===== src/rtl/uart_link_sched.sv =====
// uart_link_sched
// Owns the UART frame buffers. Arbitrates two transmit requesters onto the
// single downstream RAM/engine, sequences the start level and length, and
// estimates TX completion with a byte-time timer. On the receive side it
// turns the engine's frame flag into an irq/ack handshake with a timed clear.
// Optional feature macro: UART_SCHED_RR_EN selects round-robin arbitration;
// left undefined, req0 has fixed priority over req1.
module uart_link_sched #(
    parameter int START_HOLD   = 4,
    parameter int CLR_HOLD     = 4,
    parameter int BYTE_CYCLES  = 10850,
    parameter int GUARD_CYCLES = 1000,
    parameter int FLAG_TMO     = 1024
) (
    input  logic        clk_125m,
    input  logic        rst_n,
    input  logic        req0_valid,
    input  logic [7:0]  req0_len,
    output logic        req0_ready,
    output logic        req0_done,
    input  logic        req1_valid,
    input  logic [7:0]  req1_len,
    output logic        req1_ready,
    output logic        req1_done,
    output logic        tx_busy,
    output logic        tx_owner,
    output logic        ram_uart_down_start,
    output logic [7:0]  ram_uart_down_len,
    input  logic        ram_uart_up_flag,
    input  logic [12:0] ram_uart_up_len,
    output logic        ram_uart_up_clr,
    output logic        rx_irq,
    output logic [12:0] rx_len,
    input  logic        rx_ack,
    output logic        rx_err
);

    localparam logic [1:0] T_IDLE  = 2'd0;
    localparam logic [1:0] T_START = 2'd1;
    localparam logic [1:0] T_WAIT  = 2'd2;
    localparam logic [1:0] T_DONE  = 2'd3;

    localparam logic [1:0] R_IDLE  = 2'd0;
    localparam logic [1:0] R_PEND  = 2'd1;
    localparam logic [1:0] R_CLR   = 2'd2;
    localparam logic [1:0] R_DROP  = 2'd3;

    // Hold counters count down to zero, so they are loaded with HOLD-1.
    localparam logic [23:0] START_LAST = 24'(START_HOLD - 1);
    localparam logic [23:0] BYTE_C     = 24'(BYTE_CYCLES);
    localparam logic [23:0] GUARD_C    = 24'(GUARD_CYCLES);
    // The RX counter is 16 bits wide; FLAG_TMO and CLR_HOLD must fit in it.
    localparam logic [15:0] CLR_LAST   = 16'(CLR_HOLD - 1);
    localparam logic [15:0] TMO_LAST   = 16'(FLAG_TMO - 1);

    logic [1:0]  txState_q, txState_d;
    logic [23:0] txCnt_q, txCnt_d;
    logic [7:0]  downLen_q, downLen_d;
    logic        owner_q, owner_d;
    logic        grant;
    logic        grantSel;
    logic [7:0]  selLen;
    logic [23:0] waitLoad;

    logic [1:0]  rxState_q, rxState_d;
    logic [15:0] rxCnt_q, rxCnt_d;
    logic [12:0] rxLen_q, rxLen_d;
    logic        rxErr_q, rxErr_d;

`ifdef UART_SCHED_RR_EN
    logic        pref_q, pref_d;

    // Pick the requester to serve: on a tie the one not served last wins.
    always_comb begin
        grantSel = req1_valid;
        if (req0_valid && req1_valid) begin
            grantSel = pref_q;
        end
    end

    // Tie-break preference flips away from whoever was just granted.
    always_comb begin
        pref_d = pref_q;
        if (grant) begin
            pref_d = ~grantSel;
        end
    end

    // Preference register; reset favours req0.
    always_ff @(posedge clk_125m or negedge rst_n) begin
        if (!rst_n) begin
            pref_q <= 1'b0;
        end else begin
            pref_q <= pref_d;
        end
    end
`else
    // Pick the requester to serve: req0 always wins when it is asking.
    always_comb begin
        grantSel = ~req0_valid;
    end
`endif

    // Ready is combinational in the idle cycle and forced low while in reset.
    assign grant    = rst_n && (txState_q == T_IDLE) && (req0_valid || req1_valid);
    assign selLen   = grantSel ? req1_len : req0_len;
    // 8x24 multiply truncated to the 24-bit counter width.
    assign waitLoad = ({16'd0, downLen_q} * BYTE_C) + GUARD_C;

    // TX sequencing: grant, hold start, wait out the estimated byte time, report done.
    always_comb begin
        txState_d = txState_q;
        txCnt_d   = txCnt_q;
        downLen_d = downLen_q;
        owner_d   = owner_q;
        case (txState_q)
            T_IDLE: begin
                if (grant) begin
                    downLen_d = selLen;
                    owner_d   = grantSel;
                    if (selLen != 8'd0) begin
                        txCnt_d   = START_LAST;
                        txState_d = T_START;
                    end else begin
                        // Length 0 would make the engine send 256 bytes, so skip the start.
                        txState_d = T_DONE;
                    end
                end
            end
            T_START: begin
                if (txCnt_q == 24'd0) begin
                    txCnt_d   = waitLoad;
                    txState_d = T_WAIT;
                end else begin
                    txCnt_d = txCnt_q - 24'd1;
                end
            end
            T_WAIT: begin
                if (txCnt_q <= 24'd1) begin
                    txCnt_d   = 24'd0;
                    txState_d = T_DONE;
                end else begin
                    txCnt_d = txCnt_q - 24'd1;
                end
            end
            T_DONE: begin
                txState_d = T_IDLE;
            end
            default: begin
                txState_d = T_IDLE;
            end
        endcase
    end

    // TX state registers.
    always_ff @(posedge clk_125m or negedge rst_n) begin
        if (!rst_n) begin
            txState_q <= T_IDLE;
            txCnt_q   <= 24'd0;
            downLen_q <= 8'd0;
            owner_q   <= 1'b0;
        end else begin
            txState_q <= txState_d;
            txCnt_q   <= txCnt_d;
            downLen_q <= downLen_d;
            owner_q   <= owner_d;
        end
    end

    assign req0_ready          = grant && !grantSel;
    assign req1_ready          = grant && grantSel;
    assign req0_done           = (txState_q == T_DONE) && !owner_q;
    assign req1_done           = (txState_q == T_DONE) && owner_q;
    assign tx_busy             = (txState_q != T_IDLE);
    assign tx_owner            = owner_q;
    assign ram_uart_down_start = (txState_q == T_START);
    assign ram_uart_down_len   = downLen_q;

    // RX handshake: capture frame, wait for ack, pulse clear, wait for the flag to drop.
    always_comb begin
        rxState_d = rxState_q;
        rxCnt_d   = rxCnt_q;
        rxLen_d   = rxLen_q;
        rxErr_d   = 1'b0;
        case (rxState_q)
            R_IDLE: begin
                if (ram_uart_up_flag) begin
                    rxLen_d   = ram_uart_up_len;
                    rxState_d = R_PEND;
                end
            end
            R_PEND: begin
                if (rx_ack) begin
                    rxCnt_d   = CLR_LAST;
                    rxState_d = R_CLR;
                end
            end
            R_CLR: begin
                if (rxCnt_q == 16'd0) begin
                    rxCnt_d   = TMO_LAST;
                    rxState_d = R_DROP;
                end else begin
                    rxCnt_d = rxCnt_q - 16'd1;
                end
            end
            R_DROP: begin
                if (!ram_uart_up_flag) begin
                    rxCnt_d   = 16'd0;
                    rxState_d = R_IDLE;
                end else if (rxCnt_q == 16'd0) begin
                    // Flag stuck high: report it; idle will re-raise the frame.
                    rxErr_d   = 1'b1;
                    rxState_d = R_IDLE;
                end else begin
                    rxCnt_d = rxCnt_q - 16'd1;
                end
            end
            default: begin
                rxState_d = R_IDLE;
            end
        endcase
    end

    // RX state registers.
    always_ff @(posedge clk_125m or negedge rst_n) begin
        if (!rst_n) begin
            rxState_q <= R_IDLE;
            rxCnt_q   <= 16'd0;
            rxLen_q   <= 13'd0;
            rxErr_q   <= 1'b0;
        end else begin
            rxState_q <= rxState_d;
            rxCnt_q   <= rxCnt_d;
            rxLen_q   <= rxLen_d;
            rxErr_q   <= rxErr_d;
        end
    end

    assign ram_uart_up_clr = (rxState_q == R_CLR);
    assign rx_irq          = (rxState_q == R_PEND);
    assign rx_len          = rxLen_q;
    assign rx_err          = rxErr_q;

endmodule


===== config.mk =====
export PLATFORM = ihp-sg13g2
export DESIGN_NAME = uart_link_sched
export DESIGN_NICKNAME = d
export VERILOG_FILES = /design/src/rtl/uart_link_sched.sv
export SDC_FILE = /design/constraint.sdc
export NUM_CORES = 1
export LEC_CHECK = 0
export BUFFER_PORTS_ARGS = -buffer_cell sg13g2_buf_4
export CELL_PAD_IN_SITES_DETAIL_PLACEMENT = 1
export CELL_PAD_IN_SITES_GLOBAL_PLACEMENT = 1
export CORE_MARGIN = 20
export CORE_UTILIZATION = 50
export CTS_CLUSTER_SIZE = 8
export DETAILED_ROUTE_END_ITERATION = 10
export PLACE_DENSITY_LB_ADDON = 0.12
export SLEW_MARGIN = 20
export SYNTH_ARGS = -nofsm -noshare
export SYNTH_HDL_FRONTEND = slang
export SYNTH_SLANG_ARGS = --single-unit
export TNS_END_PERCENT = 1

===== constraint.sdc =====
create_clock -name clk_125m -period 3.95 [get_ports clk_125m]
set_input_delay 0.79 -clock clk_125m [delete_from_list [all_inputs] [get_ports clk_125m]]
set_output_delay 0.79 -clock clk_125m [all_outputs]
set_load 0.01 [all_outputs]

Yosys cells after proc, flatten, opt, wreduce, memory -nomap -nowiden
Index checks and enable logic that the tools add are counted.
- output and inout port bits: 31
- bits in registers: 67
- logic and storage cells: 76
- bits of input ports: 35
- bits in writable memories: 0
- memories kept: 0
- bits in latches: 0
- memory bits (read-only): 0
- multiply operators: 1
- reduce and logical (&&, ||, !) cells: 22
- $add $sub $neg: 3
- order comparisons: 1
- multiplexer cells: 25
- equality and inequality tests: 15
- bitwise gates (word level): 1
- div/mod/pow operators: 0
- shift-type cells: 0
- operators with widths (cell ; count):
    $mux W24 ; 4
    $pmux W24 S3 ; 1
    $mux W16 ; 4
    $pmux W16 S3 ; 1
    $le A24 B1 Y1 const B ; 1
    $logic_not A24 Y1 ; 1
    $sub A24 B1 Y24 const B ; 1
    $add A22 B10 Y23 const B ; 1
    $mul A8 B13 Y21 const B ; 1
    $mux W2 ; 9
    $logic_not A16 Y1 ; 1
    $pmux W2 S4 ; 2
    $sub A16 B1 Y16 const B ; 1
    $reduce_and A3 Y1 ; 3
    $eq A2 B2 Y1 const B ; 4
    $mux W8 ; 1
    $ne A2 B1 Y1 const B ; 4
    $reduce_bool A8 Y1 ; 1
    $logic_and A1 B1 Y1 ; 6
    $ne A2 B2 Y1 const B ; 3
    $ne A3 B3 Y1 const B ; 2
    $reduce_bool A3 Y1 ; 2
    $eq A2 B1 Y1 const B ; 2
    $logic_not A2 Y1 ; 2
    7 further kinds ; 10

Logic depth before layout (Yosys ltp)
Gate-level depths: netlist of run 1.
- depth after elaboration: 5
- mapped depth: 15

Least setup slack after synthesis of run 1
No wires, ideal clock.
- path kind: input to output
- from: input req0_valid
- to: output req0_ready
- stages on the path: 5
- data arrival time: 1470 ps
- setup slack: 1690 ps
- data required time: 3160 ps
- buffers on the path: 2
- path through: o21ai_1 buf_1 nor2_1 buf_1 and2_1
- cells in the longest elaborated chain, start to end: 3
- ends and longest elaborated chain (what ; RTL line ; source):
    start, declared ; 17 ; input logic req0_valid,
    $logic_or A1 B1 Y1 ; 105 ; assign grant = rst_n && (txState_q == T_IDLE) && (req0_valid || req1_valid);
    $logic_and A1 B1 Y1 ; 105 ;
    $logic_and A1 B1 Y1 (*) ; 170 ; assign req0_ready = grant && !grantSel;
    end, declared ; 19 ; output logic req0_ready,
Every way passes the cells marked *; elsewhere a longest branch is shown, timed or not.

Worst setup path after layout of run 1
- from: register downLen_q[5], in the netlist ram_uart_down_len[5]
- to: register txCnt_q[17]
- cells in the longest elaborated chain, start to end: 4
- ends and longest elaborated chain (what ; RTL line ; source):
    start, declared ; 58 ; logic [7:0] downLen_q, downLen_d;
    start signal, assigned ; 165 ; downLen_q <= downLen_d;
    $mul A8 B13 Y21 ; 108 ; assign waitLoad = ({16'd0, downLen_q} * BYTE_C) + GUARD_C;
    $add A22 B10 Y23 ; 108 ;
    $mux W24 ; 131 ; if (txCnt_q == 24'd0) begin
    $pmux W24 S3 ; 116 ; case (txState_q)
    end signal, assigned ; 164 ; txCnt_q <= txCnt_d;
    end, declared ; 57 ; logic [23:0] txCnt_q, txCnt_d;
Every way passes these cells.
A chain may end at the register's enable or synchronous reset.

==> results by group, run 1 <==
Run status
  – Status: complete, but fails checks
  – Failing checks: max-fanout violations

Routing
  – DR iter-0 viols: 511
  – DRT Metal2 WL: 15300 µm
  – Metal4 WL: 1260 µm
  – Via count normalized by instance count: slightly below 7
  – Vias: 6284
  – DR DRC count: 0
  – Per-cell routed wire length: 30.3 µm
  – Antenna viol nets, final: 0
  – Routed Wire Length: roughly 27000 µm
  – Drt first pass iters: 5
  – DR WL Metal3: between 10000 and 15000 µm

Final layout
  – Layout cell share with drive strength beyond 1: 9.06%
  – Most common cell after layout, fill and taps aside: o21ai_1
  – Final core occ: 60.4%
  – Synth-to-Final Area Change: 16.4%
  – Most frequent cells in the layout: o21ai_1, nor2_1, buf_1
  – ANT cells: 0
  – Final nets: 929

Worst setup path
  – CP max FO: 8
  – Critical Path Source Type: flip-flop
  – Setup Crit Path Kind: reg -> reg
  – Worst path arrival time: 2960 ps
  – Critical Path RT: ~4100 ps
  – CP Capture Type: flip-flop
  – Crit path cell chain: buf_1 > buf_1 > xnor2_1 > xnor2_1 > xnor2_1 > and3_1 > nor3_1 > a221oi_1 > nor4_1 > xor2_1 > o21ai_1 > a21o_1
  – Critical path's slowest cell: xnor2_1
  – Slowest Stage Delay on Critical Path: 370 ps
  – Crit-path most repeated cell: xnor2_1

Clock network
  – Root Driver: buf_8
  – Bufs on Longest Clock Path: 2
  – CTS resizes: 0
  – CTS tree: done
  – Num CTS Buffers: 17
  – CTS HTree Levels: 4
  – Hold-fix buffers, CTS: 0
  – Clock latency on the worst-skew pair: 300 ps
  – CTS clk-pin slew, worst paths: 30 ps
  – Clock sink total: 67
  – Setup Fix Bufs, Post-CTS: 0

Logic synthesis
  – Ys Warns: 1
  – Yosys top cell area share: 31.3%
  – Avg Inst Size Synth: 13.0 µm²
  – Cell Area, Synth: 10500 µm²
  – Synth Instances: 808
  – Area leader, netlist: dfrbpq_1
  – FF+latch count, synth: 67
  – Unique masters post-synth: 28
  – Synth area leaders: dfrbpq_1, o21ai_1, xnor2_1
  – Part of the Yosys area used for sequential elements: 31.3%
  – Syn_nets: 843

Timing
  – Final min period: 2780 ps
  – Fmax: about 360 MHz
  – Final Setup Violations: 0
  – RSZ-0062 raised after global routing: false
  – Slew HR: 76.3%
  – Worst Tran Pin Value: 594 ps
  – Final Hold Vio Count: 0
  – Fin. max-slew vios: 0
  – Share of the clock period used by the worst path: 70.3%
  – Clock tree skew after final layout: 16.7 ps
  – Setup TNS: 0 ps
  – Max-fanout violation count: 1

Die
  – Die Width: 185 µm
  – # rows: 37
  – Die Area: 34100 µm²
  – Taps Inserted: 0
  – Initial Util: 51.9%
  – Core Footprint: 20200 µm²
  – I/O pin count: 66
  – Die height: 185 µm

Place
  – Final GP Congestion: about 0.5
  – Number of port buffers: 65
  – DP HPWL: 21300 µm

Global route
  – Largest net degree at the start of global routing: 17
  – Initial antenna violation count: 0
  – Vias in the first global route: 6188
  – Total gr overflow: 0
  – First-pass GRT wire length: 42900 µm
  – Gr usage total: between 10% and 20%

Flow run
  – Max-Cap Viols: 0

Min path
  – Hold Crit Class: reg -> reg
[layer usage]
| layer | vias up | share of wire [%] | track usage (%) |
|---|---|---|---|
| Metal4 | 2 | 4.6 | 0.159 |
| Metal2 | 3002 | 56 | 30.3 |
| Metal5 | - | 0.047 | 0 |
| Metal1 | 3050 | - | - |
| Metal3 | 230 | 39 | 14.9 |
[worst paths after layout]
path                                           start          end  slack, ps  cells after the start
worst max-delay path            ram_uart_down_len[5]  txCnt_q[17]       1170                     12
worst min-delay path                     txCnt_q[23]  txCnt_q[23]        290                      1
min in group asynchronous                      rst_n   rxCnt_q[1]        690                      1
worst max register to register  ram_uart_down_len[5]  txCnt_q[17]       1170                     12
worst min register to register           txCnt_q[23]  txCnt_q[23]        290                      1
max in group asynchronous                      rst_n   txCnt_q[9]       2180                      5
[metrics by stage]
| stage | std cells | setup WS [ps] | area (µm²) | hold slack [ps] |
|---|---|---|---|---|
| after floorplan | 808 | 1690 | 10500 | 253 |
| after global placement | 875 | 1330 | 11400 | 267 |
| after detailed placement | 875 | 1240 | 11400 | 279 |
| after CTS | 905 | 1230 | 12200 | 288 |
| after global routing | 905 | 907 | 12200 | 297 |
| final | 905 | 1170 | 12200 | 289 |
[Yosys cell counts, drive strengths merged]
library cell  count
or2              14
nor2             76
buf              70
or4               2
and2             22
nor2b            26
or3               2
mux2             31
nor3             25
a22oi            25
nor4             14
and3              7
nand3            17
xor2             15
and4              1
o21ai           129
nand4             4
nand2            62
a221oi           21
nand2b           27
xnor2            42
dfrbpq           67
inv              29
a21o             10
a21oi            61
nand3b            9
[registers in the layout, summed over array words and instances, names as in the netlist]
| signal | flops |
|---|---|
| ram_uart_down_len | 8 |
| rxCnt_q | 16 |
| rxState_q | 2 |
| rx_err | 1 |
| rx_len | 13 |
| txCnt_q | 24 |
| txState_q | 2 |
| tx_owner | 1 |
[kinds of logic after synthesis]
| group | after synthesis | synth area share [%] |
|---|---|---|
| AO/OA/AOI/OAI | 246 | 23.2 |
| XOR/XNOR | 57 | 7.89 |
| buffers and inverters | 99 | 6.91 |
| flip-flops | 67 | 31.3 |
| multiplexers | 31 | 5.37 |
| AND/OR/NAND/NOR | 308 | 25.4 |
[worst max-delay path, delay by kind of cell, from the launching register on]
family	cells	cell delay, ps
buf+inv	2	400
flops	1	200
simple gates	3	780
compound gates	3	320
xor+xnor	4	940
[final cells by class]
cell class	instances	area [µm²]
timing repair buffer	137	1470
clock inverter	13	70.8
clock buffer	17	749
multi-input combinational	642	6480
sequential	67	3280
inverter	29	158
fill	1444	8010
Power of run 1 is not shown: default switching activity piles up to over one toggle a cycle in this logic, so the estimate is an artifact.
==> run 2, diff against run 1 <==
--- a/config.mk
+++ b/config.mk
@@ -9,7 +9,7 @@
 export CELL_PAD_IN_SITES_DETAIL_PLACEMENT = 1
 export CELL_PAD_IN_SITES_GLOBAL_PLACEMENT = 1
 export CORE_MARGIN = 20
-export CORE_UTILIZATION = 50
+export CORE_UTILIZATION = 47
 export CTS_CLUSTER_SIZE = 8
 export DETAILED_ROUTE_END_ITERATION = 10
 export PLACE_DENSITY_LB_ADDON = 0.12
==> constraint.sdc (replaced) <==
create_clock -name clk_125m -period 2.82 [get_ports clk_125m]
set_input_delay 0.564 -clock clk_125m [delete_from_list [all_inputs] [get_ports clk_125m]]
set_output_delay 0.564 -clock clk_125m [all_outputs]
set_load 0.01 [all_outputs]
==> results by group, run 2 (same netlist as run 1, synthesis figures left out) <==
Worst setup path
  – Critical Path Source Type: flip-flop
  – Critical Path RT: 2980 ps
  – CP Capture Type: flip-flop
  – CP max FO: 8
  – Worst path arrival time: between 2000 and 3000 ps
  – Setup Crit Path Kind: reg -> reg

Clock network
  – Setup Fix Bufs, Post-CTS: 0
  – Hold-fix buffers, CTS: 0
  – Bufs on Longest Clock Path: 2
  – Clock latency on the worst-skew pair: 300 ps
  – Root Driver: buf_8
  – CTS HTree Levels: 4
  – CTS clk-pin slew, worst paths: 30 ps
  – CTS resizes: 0
  – CTS tree: done
  – Clock sink total: 67
  – Num CTS Buffers: 17

Routing
  – Per-cell routed wire length: 30.1 µm
  – DR WL Metal3: 12300 µm
  – DR iter-0 viols: 343
  – DR DRC count: 0
  – Antenna viol nets, final: 0
  – Via count normalized by instance count: slightly below 7
  – Drt first pass iters: 4
  – Metal4 WL: 815 µm
  – DRT Metal2 WL: between 10000 and 15000 µm
  – Routed Wire Length: 27600 µm
  – Vias: 6168

Die
  – Initial Util: 49.0%
  – Core Footprint: ~21000 µm²
  – I/O pin count: 66
  – # rows: 38
  – Die height: 189 µm
  – Die Area: roughly 36000 µm²
  – Taps Inserted: 0
  – Die Width: 189 µm

Global route
  – First-pass GRT wire length: 43100 µm
  – Gr usage total: 10.3%
  – Largest net degree at the start of global routing: 17
  – Initial antenna violation count: 0
  – Vias in the first global route: 6464
  – Total gr overflow: 0

Timing
  – Clock tree skew after final layout: 8.84 ps
  – RSZ-0062 raised after global routing: false
  – Fmax: 403 MHz
  – Setup TNS: 0 ps
  – Fin. max-slew vios: 0
  – Worst Tran Pin Value: 561 ps
  – Final Setup Violations: 0
  – Max-fanout violation count: 1
  – Final Hold Vio Count: 0
  – Slew HR: 77.6%
  – Post-route setup slack: 340 ps
  – Share of the clock period used by the worst path: between 80% and 90%
  – Final min period: around 2500 ps

Place
  – Final GP Congestion: 0.619
  – Number of port buffers: 65
  – DP HPWL: 22300 µm
  – Setup Slack @ Placement: 420 ps

Final layout
  – Synth-to-Final Area Change: 17.2%
  – ANT cells: 0
  – Largest reg by FF count: txCnt_q
  – Layout cell share with drive strength beyond 1: between 9 and 10%
  – Final nets: 938
  – Max reg flops: 24
  – Most frequent cells in the layout: o21ai_1, nor2_1, buf_1
  – Most common cell after layout, fill and taps aside: o21ai_1

Run status
  – Status: complete, but fails checks
  – Failing checks: max-fanout violations

Flow run
  – Max-Cap Viols: 0

Min path
  – Hold Crit Class: reg -> reg
[run 2: critical path: stages, from the launching register on]
cell	delay [ps]
dfrbpq_1	260
buf_4	170
buf_1	160
nor2_1	110
buf_1	140
a21oi_1	150
a221oi_1	110
mux2_1	160
xnor2_1	230
xnor2_1	200
nor3_1	80
a221oi_1	240
mux2_1	220
o21ai_1	100
[run 2: final timing paths]
check,startpoint,end,slack (ps),cells after the start
worst max-delay path,ram_uart_down_len[4],txCnt_q[20],340,13
worst min-delay path,rxCnt_q[15],rxCnt_q[15],280,2
worst max register to register,ram_uart_down_len[4],txCnt_q[20],340,13
worst min register to register,rxCnt_q[15],rxCnt_q[15],280,2
max in group asynchronous,rst_n,txCnt_q[15],1320,5
min in group asynchronous,rst_n,rxCnt_q[12],490,1
[run 2: metal layers]
metal   part of all wire (%)  vias up  track usage, %
Metal1                     -     3066               -
Metal5                  0.38        -           0.107
Metal2                    52     2938            25.8
Metal3                    45      157            16.1
Metal4                   3.0        7           0.310
[run 2: through the flow]
stage	hold slack (ps)	area, µm²	util [%]	instances
after floorplan	253	10500	-	808
after global placement	264	11500	53.6	884
after detailed placement	270	11500	53.6	884
after CTS	278	12300	57.5	914
after global routing	296	12300	57.5	914
final	281	12300	57.5	914
[run 2: cell type report]
class / count / area (µm²)
Sequential cell: 67 / 3280
Timing Repair Buffer: 146 / 1550
Clock buffer: 17 / 749
Clock inverter: 13 / 70.8
Multi-Input combinational cell: 642 / 6480
Fill cell: 1522 / 9090
Inverter: 29 / 158
Power of run 2 is left out for the same reason.
==> run 3, diff against run 2 <==
--- a/config.mk
+++ b/config.mk
@@ -12,7 +12,7 @@
 export CORE_UTILIZATION = 47
 export CTS_CLUSTER_SIZE = 8
 export DETAILED_ROUTE_END_ITERATION = 10
-export PLACE_DENSITY_LB_ADDON = 0.12
+export PLACE_DENSITY_LB_ADDON = 0.3
 export SLEW_MARGIN = 20
 export SYNTH_ARGS = -nofsm -noshare
 export SYNTH_HDL_FRONTEND = slang
==> results by group, run 3 (same netlist as run 1, synthesis figures left out) <==
Run status
  – Status: complete, but fails checks
  – Failing checks: max-fanout violations

Timing
  – Clock tree skew after final layout: 5.38 ps
  – RSZ-0062 raised after global routing: false
  – Max-fanout violation count: 1
  – Setup TNS: 0 ps
  – Final Setup Violations: 0
  – Fmax: about 400 MHz
  – Post-route setup slack: 305 ps
  – Slew HR: between 70% and 80%
  – Fin. max-slew vios: 0
  – Worst Tran Pin Value: approximately 690 ps
  – Final min period: 2520 ps
  – Final Hold Vio Count: 0
  – Share of the clock period used by the worst path: 89.2%

Die
  – Die Area: 35800 µm²
  – I/O pin count: 66
  – Die Width: between 150 and 200 µm
  – Initial Util: between 40% and 50%
  – # rows: 38
  – Taps Inserted: 0
  – Die height: 189 µm
  – Core Footprint: 21400 µm²

Routing
  – Per-cell routed wire length: 30.9 µm
  – Drt first pass iters: 5
  – DR DRC count: 0
  – Vias: 6326
  – Antenna viol nets, final: 0
  – Via count normalized by instance count: 6.88
  – DR iter-0 viols: 497
  – Routed Wire Length: 28400 µm

Clock network
  – CTS clk-pin slew, worst paths: 30 ps
  – Clock sink total: 67
  – Clock latency on the worst-skew pair: 290 ps
  – CTS HTree Levels: 4
  – Bufs on Longest Clock Path: 2
  – Setup Fix Bufs, Post-CTS: 0
  – Hold-fix buffers, CTS: 0
  – CTS resizes: 0
  – Num CTS Buffers: 17
  – CTS tree: done
  – Root Driver: buf_8

Final layout
  – Final core occ: 57.6%
  – Most common cell after layout, fill and taps aside: o21ai_1
  – ANT cells: 0
  – Final nets: 943
  – Layout fillers: 1534
  – Largest reg by FF count: txCnt_q
  – Layout cell share with drive strength beyond 1: 9.14%
  – Max reg flops: 24
  – Synth-to-Final Area Change: 17.4%
  – Most frequent cells in the layout: o21ai_1, buf_1, nor2_1

Global route
  – Gr usage total: 10.6%
  – First-pass GRT wire length: 44500 µm
  – Vias in the first global route: 6438
  – Largest net degree at the start of global routing: 17
  – Initial antenna violation count: 0
  – Total gr overflow: 0

Place
  – Number of port buffers: 65
  – Final GP Congestion: between 0.5 and 0.6
  – DP HPWL: ~23000 µm
  – Setup Slack @ Placement: approximately 350 ps

Min path
  – Hold Crit Class: reg -> reg

Worst setup path
  – CP max FO: 8
  – Critical Path Source Type: flip-flop
  – Critical Path RT: 3000 ps
  – Crit path cell chain: xor2_1 > xor2_1 > xnor2_1 > nand2b_1 > a221oi_1 > or3_1 > a221oi_1 > nand4_1 > o21ai_1 > a21o_1
  – Slowest Stage Delay on Critical Path: 380 ps
  – Worst path arrival time: around 2700 ps
  – Critical path's slowest cell: xor2_1
  – Setup Crit Path Kind: reg -> reg
  – CP Capture Type: flip-flop

Flow run
  – Max-Cap Viols: 0
run 3: worst paths after layout:
path                                 startpoint                    to  slack, ps  cells after the start
max                        ram_uart_down_len[6]           txCnt_q[17]        300                     10
min                                 rxCnt_q[15]           rxCnt_q[15]        270                      2
max reg2reg                ram_uart_down_len[6]           txCnt_q[17]        300                     10
min reg2reg                         rxCnt_q[15]           rxCnt_q[15]        270                      2
max in group asynchronous                 rst_n  ram_uart_down_len[4]       1560                      4
min in group asynchronous                 rst_n            rxCnt_q[5]        700                      2
run 3: critical path: cells and delay by family, from the launching register on:
family	cells	cell delay (ps)
flops	1	290
simple gates	3	560
xor+xnor	3	890
compound gates	4	650
run 3: metrics by stage:
step	hold WS, ps	instance area, µm²	std cells
global route	293	12300	919
detailed placement	265	11500	889
finish	274	12300	919
floorplan	253	10500	808
global placement	265	11500	889
CTS	274	12300	919
run 3: area by class of cell:
| type | count | area, µm² | area share, % |
|---|---|---|---|
| timing repair buffer | 151 | 1570 | 12.8 |
| multi-input combinational | 642 | 6480 | 52.6 |
| inverter | 29 | 158 | 1.28 |
| clock inverter | 13 | 70.8 | 0.575 |
| sequential | 67 | 3280 | 26.7 |
| clock buffer | 17 | 749 | 6.09 |
run 3: layer usage:
layer	wire, µm	track usage [%]	share of wire, %	vias up
Metal5	2	0	0.0070	-
Metal4	1320	0.0744	4.6	2
Metal3	12400	16.2	44	224
Metal2	14700	27.5	52	3021
Metal1	-	-	-	3079
Power of run 3 is left out for the same reason.
